**src/rtl/mem_arbiter.sv**
```systemverilog
// mem_arbiter: shares one handshaked memory port between instruction fetch and MEM-stage data.
// Define MEM_ARB_TIMEOUT_EN to abort busy states after TIMEOUT cycles and raise a sticky err.
module mem_arbiter #(
    parameter int ADDR_W       = 16,
    parameter int DATA_W       = 16,
    parameter int MAX_D_STREAK = 4,
    parameter int TIMEOUT      = 64
) (
    input  logic              clk,
    input  logic              rst_n,
    input  logic              i_req,
    input  logic [ADDR_W-1:0] i_addr,
    output logic [DATA_W-1:0] i_rdata,
    output logic              i_ready,
    input  logic              d_re,
    input  logic              d_we,
    input  logic [ADDR_W-1:0] d_addr,
    input  logic [DATA_W-1:0] d_wdata,
    output logic [DATA_W-1:0] d_rdata,
    output logic              d_ready,
    output logic              mem_req,
    output logic              mem_we,
    output logic [ADDR_W-1:0] mem_addr,
    output logic [DATA_W-1:0] mem_wdata,
    input  logic [DATA_W-1:0] mem_rdata,
    input  logic              mem_ack,
    output logic              stall,
    output logic              err
);

    typedef enum logic [1:0] {IDLE, BUSY_I, BUSY_D, DONE} state_t;

    localparam int SW = $clog2(MAX_D_STREAK + 1);

    state_t            state_q, state_d;
    logic [SW-1:0]     streak_q, streak_d;
    logic              dOwner_q, dOwner_d;
    logic              we_q, we_d;
    logic [ADDR_W-1:0] addr_q, addr_d;
    logic [DATA_W-1:0] wdata_q, wdata_d;
    logic [DATA_W-1:0] iRdata_q, iRdata_d;
    logic [DATA_W-1:0] dRdata_q, dRdata_d;
    logic              dReq;
    logic              busy;
    logic              timeout;

    assign dReq = d_re | d_we;
    assign busy = (state_q == BUSY_I) || (state_q == BUSY_D);

`ifdef MEM_ARB_TIMEOUT_EN
    localparam int TW = $clog2(TIMEOUT + 1);

    logic [TW-1:0] tcnt_q, tcnt_d;
    logic          err_q, err_d;

    // An ack arriving on the expiry cycle takes priority over the abort.
    assign timeout = busy && !mem_ack && (tcnt_q == TW'(TIMEOUT - 1));

    always_comb begin
        tcnt_d = tcnt_q;
        err_d  = err_q;
        if (!busy) begin
            tcnt_d = '0;
        end else if (!mem_ack) begin
            tcnt_d = tcnt_q + 1'b1;
        end
        if (timeout) begin
            err_d = 1'b1;
        end
    end

    always_ff @(posedge clk or negedge rst_n) begin
        if (!rst_n) begin
            tcnt_q <= '0;
            err_q  <= 1'b0;
        end else begin
            tcnt_q <= tcnt_d;
            err_q  <= err_d;
        end
    end

    assign err = err_q;
`else
    localparam int unusedTimeout = TIMEOUT;

    assign timeout = 1'b0;
    assign err     = 1'b0;
`endif

    always_ff @(posedge clk or negedge rst_n) begin
        if (!rst_n) begin
            state_q  <= IDLE;
            streak_q <= '0;
            dOwner_q <= 1'b0;
            we_q     <= 1'b0;
            addr_q   <= '0;
            wdata_q  <= '0;
            iRdata_q <= '0;
            dRdata_q <= '0;
        end else begin
            state_q  <= state_d;
            streak_q <= streak_d;
            dOwner_q <= dOwner_d;
            we_q     <= we_d;
            addr_q   <= addr_d;
            wdata_q  <= wdata_d;
            iRdata_q <= iRdata_d;
            dRdata_q <= dRdata_d;
        end
    end

    // Data wins unless a waiting fetch has already been passed over MAX_D_STREAK times.
    always_comb begin
        state_d = state_q;
        case (state_q)
            IDLE: begin
                if (dReq && (!i_req || (streak_q < SW'(MAX_D_STREAK)))) begin
                    state_d = BUSY_D;
                end else if (i_req) begin
                    state_d = BUSY_I;
                end
            end
            BUSY_I, BUSY_D: begin
                if (mem_ack || timeout) begin
                    state_d = DONE;
                end
            end
            DONE:    state_d = IDLE;
            default: state_d = IDLE;
        endcase
    end

    always_comb begin
        mem_req = 1'b0;
        i_ready = 1'b0;
        d_ready = 1'b0;
        case (state_q)
            BUSY_I, BUSY_D: mem_req = 1'b1;
            DONE: begin
                i_ready = !dOwner_q;
                d_ready = dOwner_q;
            end
            default: ;
        endcase
    end

    always_comb begin
        streak_d = streak_q;
        dOwner_d = dOwner_q;
        we_d     = we_q;
        addr_d   = addr_q;
        wdata_d  = wdata_q;
        iRdata_d = iRdata_q;
        dRdata_d = dRdata_q;
        if (state_q == IDLE && state_d == BUSY_D) begin
            dOwner_d = 1'b1;
            we_d     = d_we;
            addr_d   = d_addr;
            wdata_d  = d_wdata;
            if (!i_req) begin
                streak_d = '0;
            end else if (streak_q != SW'(MAX_D_STREAK)) begin
                streak_d = streak_q + 1'b1;
            end
        end else if (state_q == IDLE && state_d == BUSY_I) begin
            dOwner_d = 1'b0;
            we_d     = 1'b0;
            addr_d   = i_addr;
            streak_d = '0;
        end else if (busy && !we_q && (mem_ack || timeout)) begin
            // An aborted read returns zero rather than whatever is on the bus.
            if (dOwner_q) begin
                dRdata_d = mem_ack ? mem_rdata : '0;
            end else begin
                iRdata_d = mem_ack ? mem_rdata : '0;
            end
        end
    end

    assign mem_we    = we_q & mem_req;
    assign mem_addr  = addr_q;
    assign mem_wdata = wdata_q;
    assign i_rdata   = iRdata_q;
    assign d_rdata   = dRdata_q;
    assign stall     = (i_req & ~i_ready) | (dReq & ~d_ready);

endmodule

```
**config.mk**
```make
export PLATFORM = asap7
export DESIGN_NAME = mem_arbiter
export DESIGN_NICKNAME = d
export VERILOG_FILES = /design/src/rtl/mem_arbiter.sv
export SDC_FILE = /design/constraint.sdc
export NUM_CORES = 1
export LEC_CHECK = 0
export ABC_AREA = 1
export CELL_PAD_IN_SITES_DETAIL_PLACEMENT = 0
export CELL_PAD_IN_SITES_GLOBAL_PLACEMENT = 1
export CORE_MARGIN = 1
export CORE_UTILIZATION = 54
export CORNER = WC
export DETAILED_ROUTE_END_ITERATION = 8
export DONT_BUFFER_PORTS = 1
export PLACE_DENSITY_LB_ADDON = 0.1
export SLEW_MARGIN = 40
export SYNTH_ARGS = -nofsm -noshare
export SYNTH_HDL_FRONTEND = slang
export SYNTH_SLANG_ARGS = --single-unit
```
**constraint.sdc**
```tcl
# times in ps, capacitances in fF
create_clock -name clk -period 630 [get_ports clk]
set_input_delay 126 -clock clk [delete_from_list [all_inputs] [get_ports clk]]
set_output_delay 126 -clock clk [all_outputs]
set_load 2 [all_outputs]
```
==> flow_metrics.py, run 1 <==
metrics = {
    "outcome": {
        "status": "finished clean",
    },
    "drt": {
        "m4_length_um": 162,
        "drt-vias-per-instance": 6.143,
        "wl_per_cell_um": 1.885,
        "vias": 3741,
        "dr_wl_m3_um": 522,
        "wl_m2_um": 380,
        "drt_iter0_markers": 26,
        "drtPass1Iterations": 3,
        "drc": 0,
        "drt_wl_total_um": 1148,
        "final_antenna_net_count": 0,
    },
    "timing": {
        "setup_viol_count_final": 0,
        "fin_tns_setup_ps": 0,
        "fmax_mhz": 1796,
        "period_share": 0.8836,
        "worst_pin_slew_ps": 171.8,
        "drv_slew": 0,
        "rsz0062_at_grt": "false",
        "period_needed_ps": 556.6,
        "fin_skew_ps": 5.173,
        "hold_viol": 0,
        "finalWorstSetupSlack_ps": 73.35,
        "slew_headroom": 0.4631,
    },
    "run": {
        "maxCapViolCount": 0,
    },
    "floorplanning": {
        "fp.dieH_um": 12.99,
        "dieArea_um2": 168.7,
        "io_pins": 140,
        "chipWidth_um": 12.99,
        "initial_core_util": 0.5510,
        "core_area_um2": 118.4,
        "rows": 40,
    },
    "clock_network": {
        "clock_latency_ps": 90,
        "cts_resized": 0,
        "cts_root_buf": "BUFx4",
        "h-tree-depth": 3,
        "clk_pin_slew_ps": 36,
        "cts_buffer_depth": 2,
        "numCtsBuffers": 9,
        "cts_tree": "built",
        "cts_num_sinks": 71,
    },
    "cells_and_area": {
        "syn2layout_area_growth_pct": 11.42,
        "fin_nets": 594,
        "n_fill_cell": 642,
        "multi_input_area_um2": 30.84,
        "drive_gt1_frac": 0.2098,
        "seqCellArea_um2": 26.91,
        "diodes": 0,
    },
    "min_path": {
        "hold_class": "in -> async",
    },
    "setup_path": {
        "worst_ep_arrival_time_ps": 431,
        "startpoint_type": "register",
        "critical-path-max-stage-delay_ps": 113,
        "worstPathRequired_ps": 504,
        "crit_fanout": 34,
        "worstSetupPathType": "reg -> out",
        "end_kind": "primary output",
        "slowest_stage": "BUFx4",
        "path_cells": "BUFx4 > NOR2x1 > OAI22x1",
    },
    "power_and_ir_drop": {
        "irDropWorstVdd_mv": 3.898,
        "cellLeakagePower_nw": 595.8,
        "p_per_area_mw_per_mm2": 8623,
    },
    "synth": {
        "yosys.area.top_type_share": 0.4126,
        "yosysUniqueCellTypes": 25,
        "synth_top_area_cell": "DFFASRHQNx1",
        "syn_area_um2": 65.23,
        "synth_warnings": 1,
        "synthTopCellsByArea": "DFFASRHQNx1 (41%), NOR2x1 (12%), NAND3x1 (8.1%)",
        "syn_area_per_cell_um2": 0.1459,
        "synth_cells": 447,
        "synth_seq_cells": 71,
        "seq_area_frac_synth": 0.4126,
    },
    "global_routing": {
        "overflow": 0,
        "grt_max_degree": 35,
        "grt_use_total": 0.08430,
        "grt_pass1_vias": 3570,
        "grt_pass1_wl_um": 1780,
    },
    "place": {
        "portBuffers": 0,
        "place.detailed.hpwl_um": 825,
        "dp_slack_ps": 166.5,
        "gp_congestion": 0.5491,
    },
}
[cell type report]
cell class | instances | share of cell area
Multi-Input combinational cell | 257 | 0.4243
Inverter | 89 | 0.06078
Tie cell | 72 | 0.04333
Sequential cell | 71 | 0.3703
Clock buffer | 14 | 0.02588
Tap cell | 80 | 0.03210
Clock inverter | 2 | 0.002808
Timing Repair Buffer | 24 | 0.04052
[stage by stage]
stage / std cells / instance area (um^2) / hold slack [ps] / utilization / total power [mW]
floorplan: 517 / 68.29 / 87.31 / - / 0.5193
detailed placement: 581 / 68.99 / 92.03 / 0.5828 / 0.5382
global placement: 579 / 68.67 / 91.64 / 0.5800 / 0.5331
CTS: 603 / 71.51 / 20.65 / 0.6041 / 0.6230
finish: 609 / 72.68 / 21.84 / 0.6139 / 0.6267
global route: 609 / 72.68 / 17.33 / 0.6139 / 0.6537
[where the power goes]
part	switching, mW	total, mW	leakage, nW	internal [mW]
logic	0.227	0.338	394	0.111
clock network	0.0378	0.0833	37.7	0.0455
registers	0.0276	0.205	164	0.177
total	0.292	0.627	596	0.334
[worst max-delay path: cells and delay by family (launching register included)]
family,cells,cell delay (ps)
and+or+nand+nor,1,73
DFF,1,101
buffers and inverters,1,113
AOI/OAI and AO/OA,1,43
[cells by family after synthesis]
family | Yosys count | synth area share
flops | 71 | 0.4126
xor+xnor | 1 | 0.002459
buf+inv | 117 | 0.1133
other cells | 2 | 0.001341
compound gates | 58 | 0.09768
simple gates | 198 | 0.3726
[cell usage after synthesis]
library cell and n:
AO21x1 17, AO22x1 1, AOI21x1 3, BUFx12f 3
BUFx2 7, BUFx3 13, BUFx4 1, BUFx4f 4
DFFASRHQNx1 71, INVx1 57, INVx2 31, INVx4 1
NAND2x1 9, NAND2x2 34, NAND3x1 33, NOR2x1 87
NOR2x2 1, NOR3x1 32, NOR3x2 1, OAI21x1 34
OAI22x1 3, OR2x2 1, TIEHIx1 1, TIELOx1 1
XNOR2x2 1
[placed cells by master (no fill, tap or decap)]
cell type     n
INVx3         1
NAND3x1      33
INVx1        56
OAI21x1      34
AO22x1        1
OAI22x1       3
NOR3x1       32
AO21x1       17
BUFx5         1
BUFx6f        9
OR2x2         1
BUFx4        11
BUFx8         2
NOR2x2        1
NOR3x2        1
INVx6         1
INVx2        31
TIEHIx1      71
NAND2x1       9
INVx4         2
XNOR2x2       1
BUFx2        10
BUFx12f       1
NAND2x2      34
TIELOx1       1
AOI21x1       3
NOR2x1       87
BUFx10        3
DFFASRHQNx1  71
BUFx16f       1
[repair_timing]
| action | 4_1_cts | 5_1_grt |
|---|---|---|
| hold buffers | 6 | 0 |
| setup buffers | 0 | 0 |
| endpoints found under the hold margin | 6 | 0 |
| setup endpoints to repair | 0 | 0 |
[path summary, 6_finish.rpt]
kind / start / slack, ps / to / cells after the start
min in group clk: i_req / 34 / streak_q[0] / 2
max reg2reg: state_q[1] / 165 / d_rdata[2] / 7
max in group asynchronous: rst_n / 533 / i_rdata[12] / 1
min reg2reg: we_q / 93 / we_q / 1
min: rst_n / 22 / mem_addr[7] / 1
max: dOwner_q / 73 / stall / 3
[layer usage]
layer  vias up  track usage  share of wire
M1        1434            -              -
M2        1995       0.1748           0.33
M3         226       0.1560           0.45
M4          86      0.05480           0.14
M5           0      0.03460          0.072
M6           0            0              0
M7           -            0              0
[flip-flops by register name, summed over array words and instances (netlist names)]
name       cells
mem_wdata     16
d_rdata       16
we_q           1
dOwner_q       1
mem_addr      16
i_rdata       16
streak_q       3
state_q        2
(Power assumes the default switching activity.)
==> inputs of run 2 (changes only) <==
--- a/config.mk
+++ b/config.mk
@@ -5,11 +5,10 @@
 export SDC_FILE = /design/constraint.sdc
 export NUM_CORES = 1
 export LEC_CHECK = 0
-export ABC_AREA = 1
 export CELL_PAD_IN_SITES_DETAIL_PLACEMENT = 0
 export CELL_PAD_IN_SITES_GLOBAL_PLACEMENT = 1
 export CORE_MARGIN = 1
-export CORE_UTILIZATION = 54
+export CORE_UTILIZATION = 52
 export CORNER = WC
 export DETAILED_ROUTE_END_ITERATION = 8
 export DONT_BUFFER_PORTS = 1
==> run 2 against run 1 <==
Effect of this change:
- wire length decreased by 18%
- clock-buffer cell count decreased by 4
- synthesized cell count decreased by 21%
- clock power decreased by 33%
- final cell count decreased by 18%
- register-to-register slack got worse by 17 ps
- global-route usage about the same
- maximum frequency increased by 13%
- critical path type unchanged
- highest routed layer unchanged
==> flow_metrics.py, run 2 <==
metrics = {
    "power_and_ir_drop": {
        "seq_power_share": 0.409,
        "clkPwrFrac": 0.108,
        "combPwrFrac": 0.483,
        "intPower_uw": 320.5,
        "p_per_area_mw_per_mm2": 9320,
        "total_power_uw": 517.0,
        "netSwitchingPower_uw": 196.1,
        "irDropWorstVdd_mv": 2.734,
        "switching_share": 0.3792,
        "cellLeakagePower_nw": 481.2,
    },
    "clock_network": {
        "cts_root_buf": "BUFx2",
        "cts_num_sinks": 71,
        "numCtsBuffers": 9,
        "cts_setup_buffers": 0,
        "clk_pin_slew_ps": 58,
        "h-tree-depth": 3,
        "cts_buffer_depth": 2,
        "clock_latency_ps": 94,
        "cts_tree": "built",
    },
    "floorplanning": {
        "core_area_um2": 91.34,
        "io_pins": 140,
        "rows": 35,
        "initial_core_util": 0.5400,
        "chipWidth_um": 11.74,
        "dieArea_um2": 137.8,
        "fp.dieH_um": 11.74,
    },
    "timing": {
        "drv_slew": 0,
        "rsz0062_at_grt": "false",
        "hold_viol": 0,
        "fin_tns_setup_ps": 0,
        "slew_headroom": 0.4571,
        "period_needed_ps": 494.8,
        "fmax_mhz": 2021,
        "worst_pin_slew_ps": 173.7,
        "setup_viol_count_final": 0,
        "period_share": 0.7854,
        "fin_skew_ps": 9.449,
    },
    "cells_and_area": {
        "multi_input_area_um2": 17.41,
        "diodes": 0,
        "drive_gt1_frac": 0.2320,
        "n_fill_cell": 514,
        "fin_nets": 497,
        "syn2layout_area_growth_pct": 12.47,
        "final_cell_mix": "INVx1 (72), DFFASRHQNx1 (71), TIEHIx1 (71), AO21x1 (55), AND2x2 (47)",
        "final_common_cell": "INVx1",
        "seqCellArea_um2": 26.91,
    },
    "drt": {
        "drt_iter0_markers": 43,
        "drt-vias-per-instance": 6.174,
        "drt_wl_total_um": 940,
        "drtPass1Iterations": 4,
        "vias": 3093,
        "drc": 0,
        "final_antenna_net_count": 0,
        "wl_per_cell_um": 1.876,
    },
    "synth": {
        "synthFlopType": "DFFASRHQNx1",
        "async_reset_ff_frac": 1.000,
        "synth_commonest_cells": "INVx1 (72), DFFASRHQNx1 (71), AO21x1 (55), AND2x2 (47), NOR2x1 (32)",
        "synthTopCellsByArea": "DFFASRHQNx1 (55%), AO21x1 (9.8%), AND2x2 (8.3%)",
        "synth_warnings": 1,
        "synth.most_common_cell": "INVx1",
        "syn_area_um2": 49.32,
        "yosysUniqueCellTypes": 25,
        "yosys.area.top_type_share": 0.5457,
        "syn_area_per_cell_um2": 0.1401,
        "seq_area_frac_synth": 0.5457,
        "synth_top_area_cell": "DFFASRHQNx1",
        "synth_cells": 352,
        "synth_seq_cells": 71,
    },
    "setup_path": {
        "worst_ep_arrival_time_ps": 369,
        "r2r_start": "state_q[0]",
        "worstPathRequired_ps": 504,
        "critical_path.top_delay_family": "flip-flops",
        "rr_worst_depth": 5,
        "crit_start": "state_q[0]",
        "rrSetupSlack_ps": 148,
        "end_kind": "primary output",
        "critical-path-max-stage-delay_ps": 147,
        "slowest_stage": "DFFASRHQNx1",
        "path_cells": "OR3x1 > INVx1 > OAI22x1",
        "startpoint_type": "register",
        "crit_fanout": 8,
        "crit_buf_inv": 1,
        "worstSetupPathType": "reg -> out",
        "rr_endpoint": "d_rdata[8]",
    },
    "min_path": {
        "min_path_cells": 1,
        "hold_start": "mem_rdata[8]",
        "hold_class": "in -> reg",
        "whs_endpoint": "i_rdata[8]",
    },
    "run": {
        "maxCapViolCount": 0,
    },
    "global_routing": {
        "grt_use_total": 0.08410,
        "grt_max_degree": 72,
        "grt_pass1_wl_um": 1475,
        "grt_pass1_vias": 3023,
        "overflow": 0,
    },
    "place": {
        "gp_congestion": 0.5437,
        "place.detailed.hpwl_um": 720.8,
        "portBuffers": 0,
    },
    "outcome": {
        "status": "finished clean",
    },
}
-- run 2: per-layer routing --
layer,track usage,wire [um],vias to the layer above
M1,-,-,1157
M2,0.1719,324,1638
M3,0.1435,379,220
M4,0.06752,155,78
M5,0.03994,81,0
M6,0,0,0
M7,0,0,-
-- run 2: final cells by class --
class / count / area share
Inverter: 72 / 0.05677
Timing Repair Buffer: 13 / 0.02812
Multi-Input combinational cell: 188 / 0.3138
Sequential cell: 71 / 0.4852
Tap cell: 70 / 0.03679
Clock inverter: 5 / 0.007096
Clock buffer: 10 / 0.01551
Tie cell: 72 / 0.05677
-- run 2: power by group through the flow --
stage	combinational, mW	clock, mW	sequential [mW]
2_1_floorplan	0.232	0	0.208
3_3_place_gp	0.236	0	0.215
3_5_place_dp	0.248	0	0.215
4_1_cts	0.251	0.0567	0.212
5_1_grt	0.264	0.0604	0.215
6_report	0.250	0.0557	0.212
-- run 2: stage by stage --
step	instance area (um^2)	util	hold slack [ps]	instances	setup slack, ps
3_3_place_gp	52.74	0.5773	99.37	474	166.6
5_1_grt	55.48	0.6073	12.02	501	115.6
2_1_floorplan	52.39	-	97.75	422	247.7
4_1_cts	55.30	0.6054	21.16	499	132.1
3_5_place_dp	53.87	0.5898	99.49	483	160.8
6_report	55.48	0.6073	24.21	501	135.2
-- run 2: worst max-delay path by stage --
stage,to,depth (start not counted)
after floorplan,i_rdata[2],5
after global placement,i_rdata[2],3
after detailed placement,d_rdata[8],5
after CTS,stall,3
after global routing,stall,3
final,stall,3
-- run 2: kinds of logic (layout without fill, tap and decap cells) --
logic type             Yosys count  in the layout  synth area share
AO/OA/AOI/OAI                   80             80            0.1558
XOR/XNOR                         1              1          0.003252
buffers and inverters           91            100           0.09962
flip-flops                      71             71            0.5457
other                            2             72          0.001774
AND/OR/NAND/NOR                107            107            0.1939
-- run 2: repair_timing --
| item | CTS | global route |
|---|---|---|
| setup endpoints to repair | 0 | 0 |
| endpoints found under the hold margin | 71 | 0 |
| hold buffers | 1 | 0 |
-- run 2: worst reg2reg max path, delay by kind of cell, from the launching register on --
family,cells,stage delay (ps)
buffers and inverters,2,94
flip-flops,1,147
AO/OA/AOI/OAI,1,38
AND/OR/NAND/NOR,1,93
XOR/XNOR,1,84
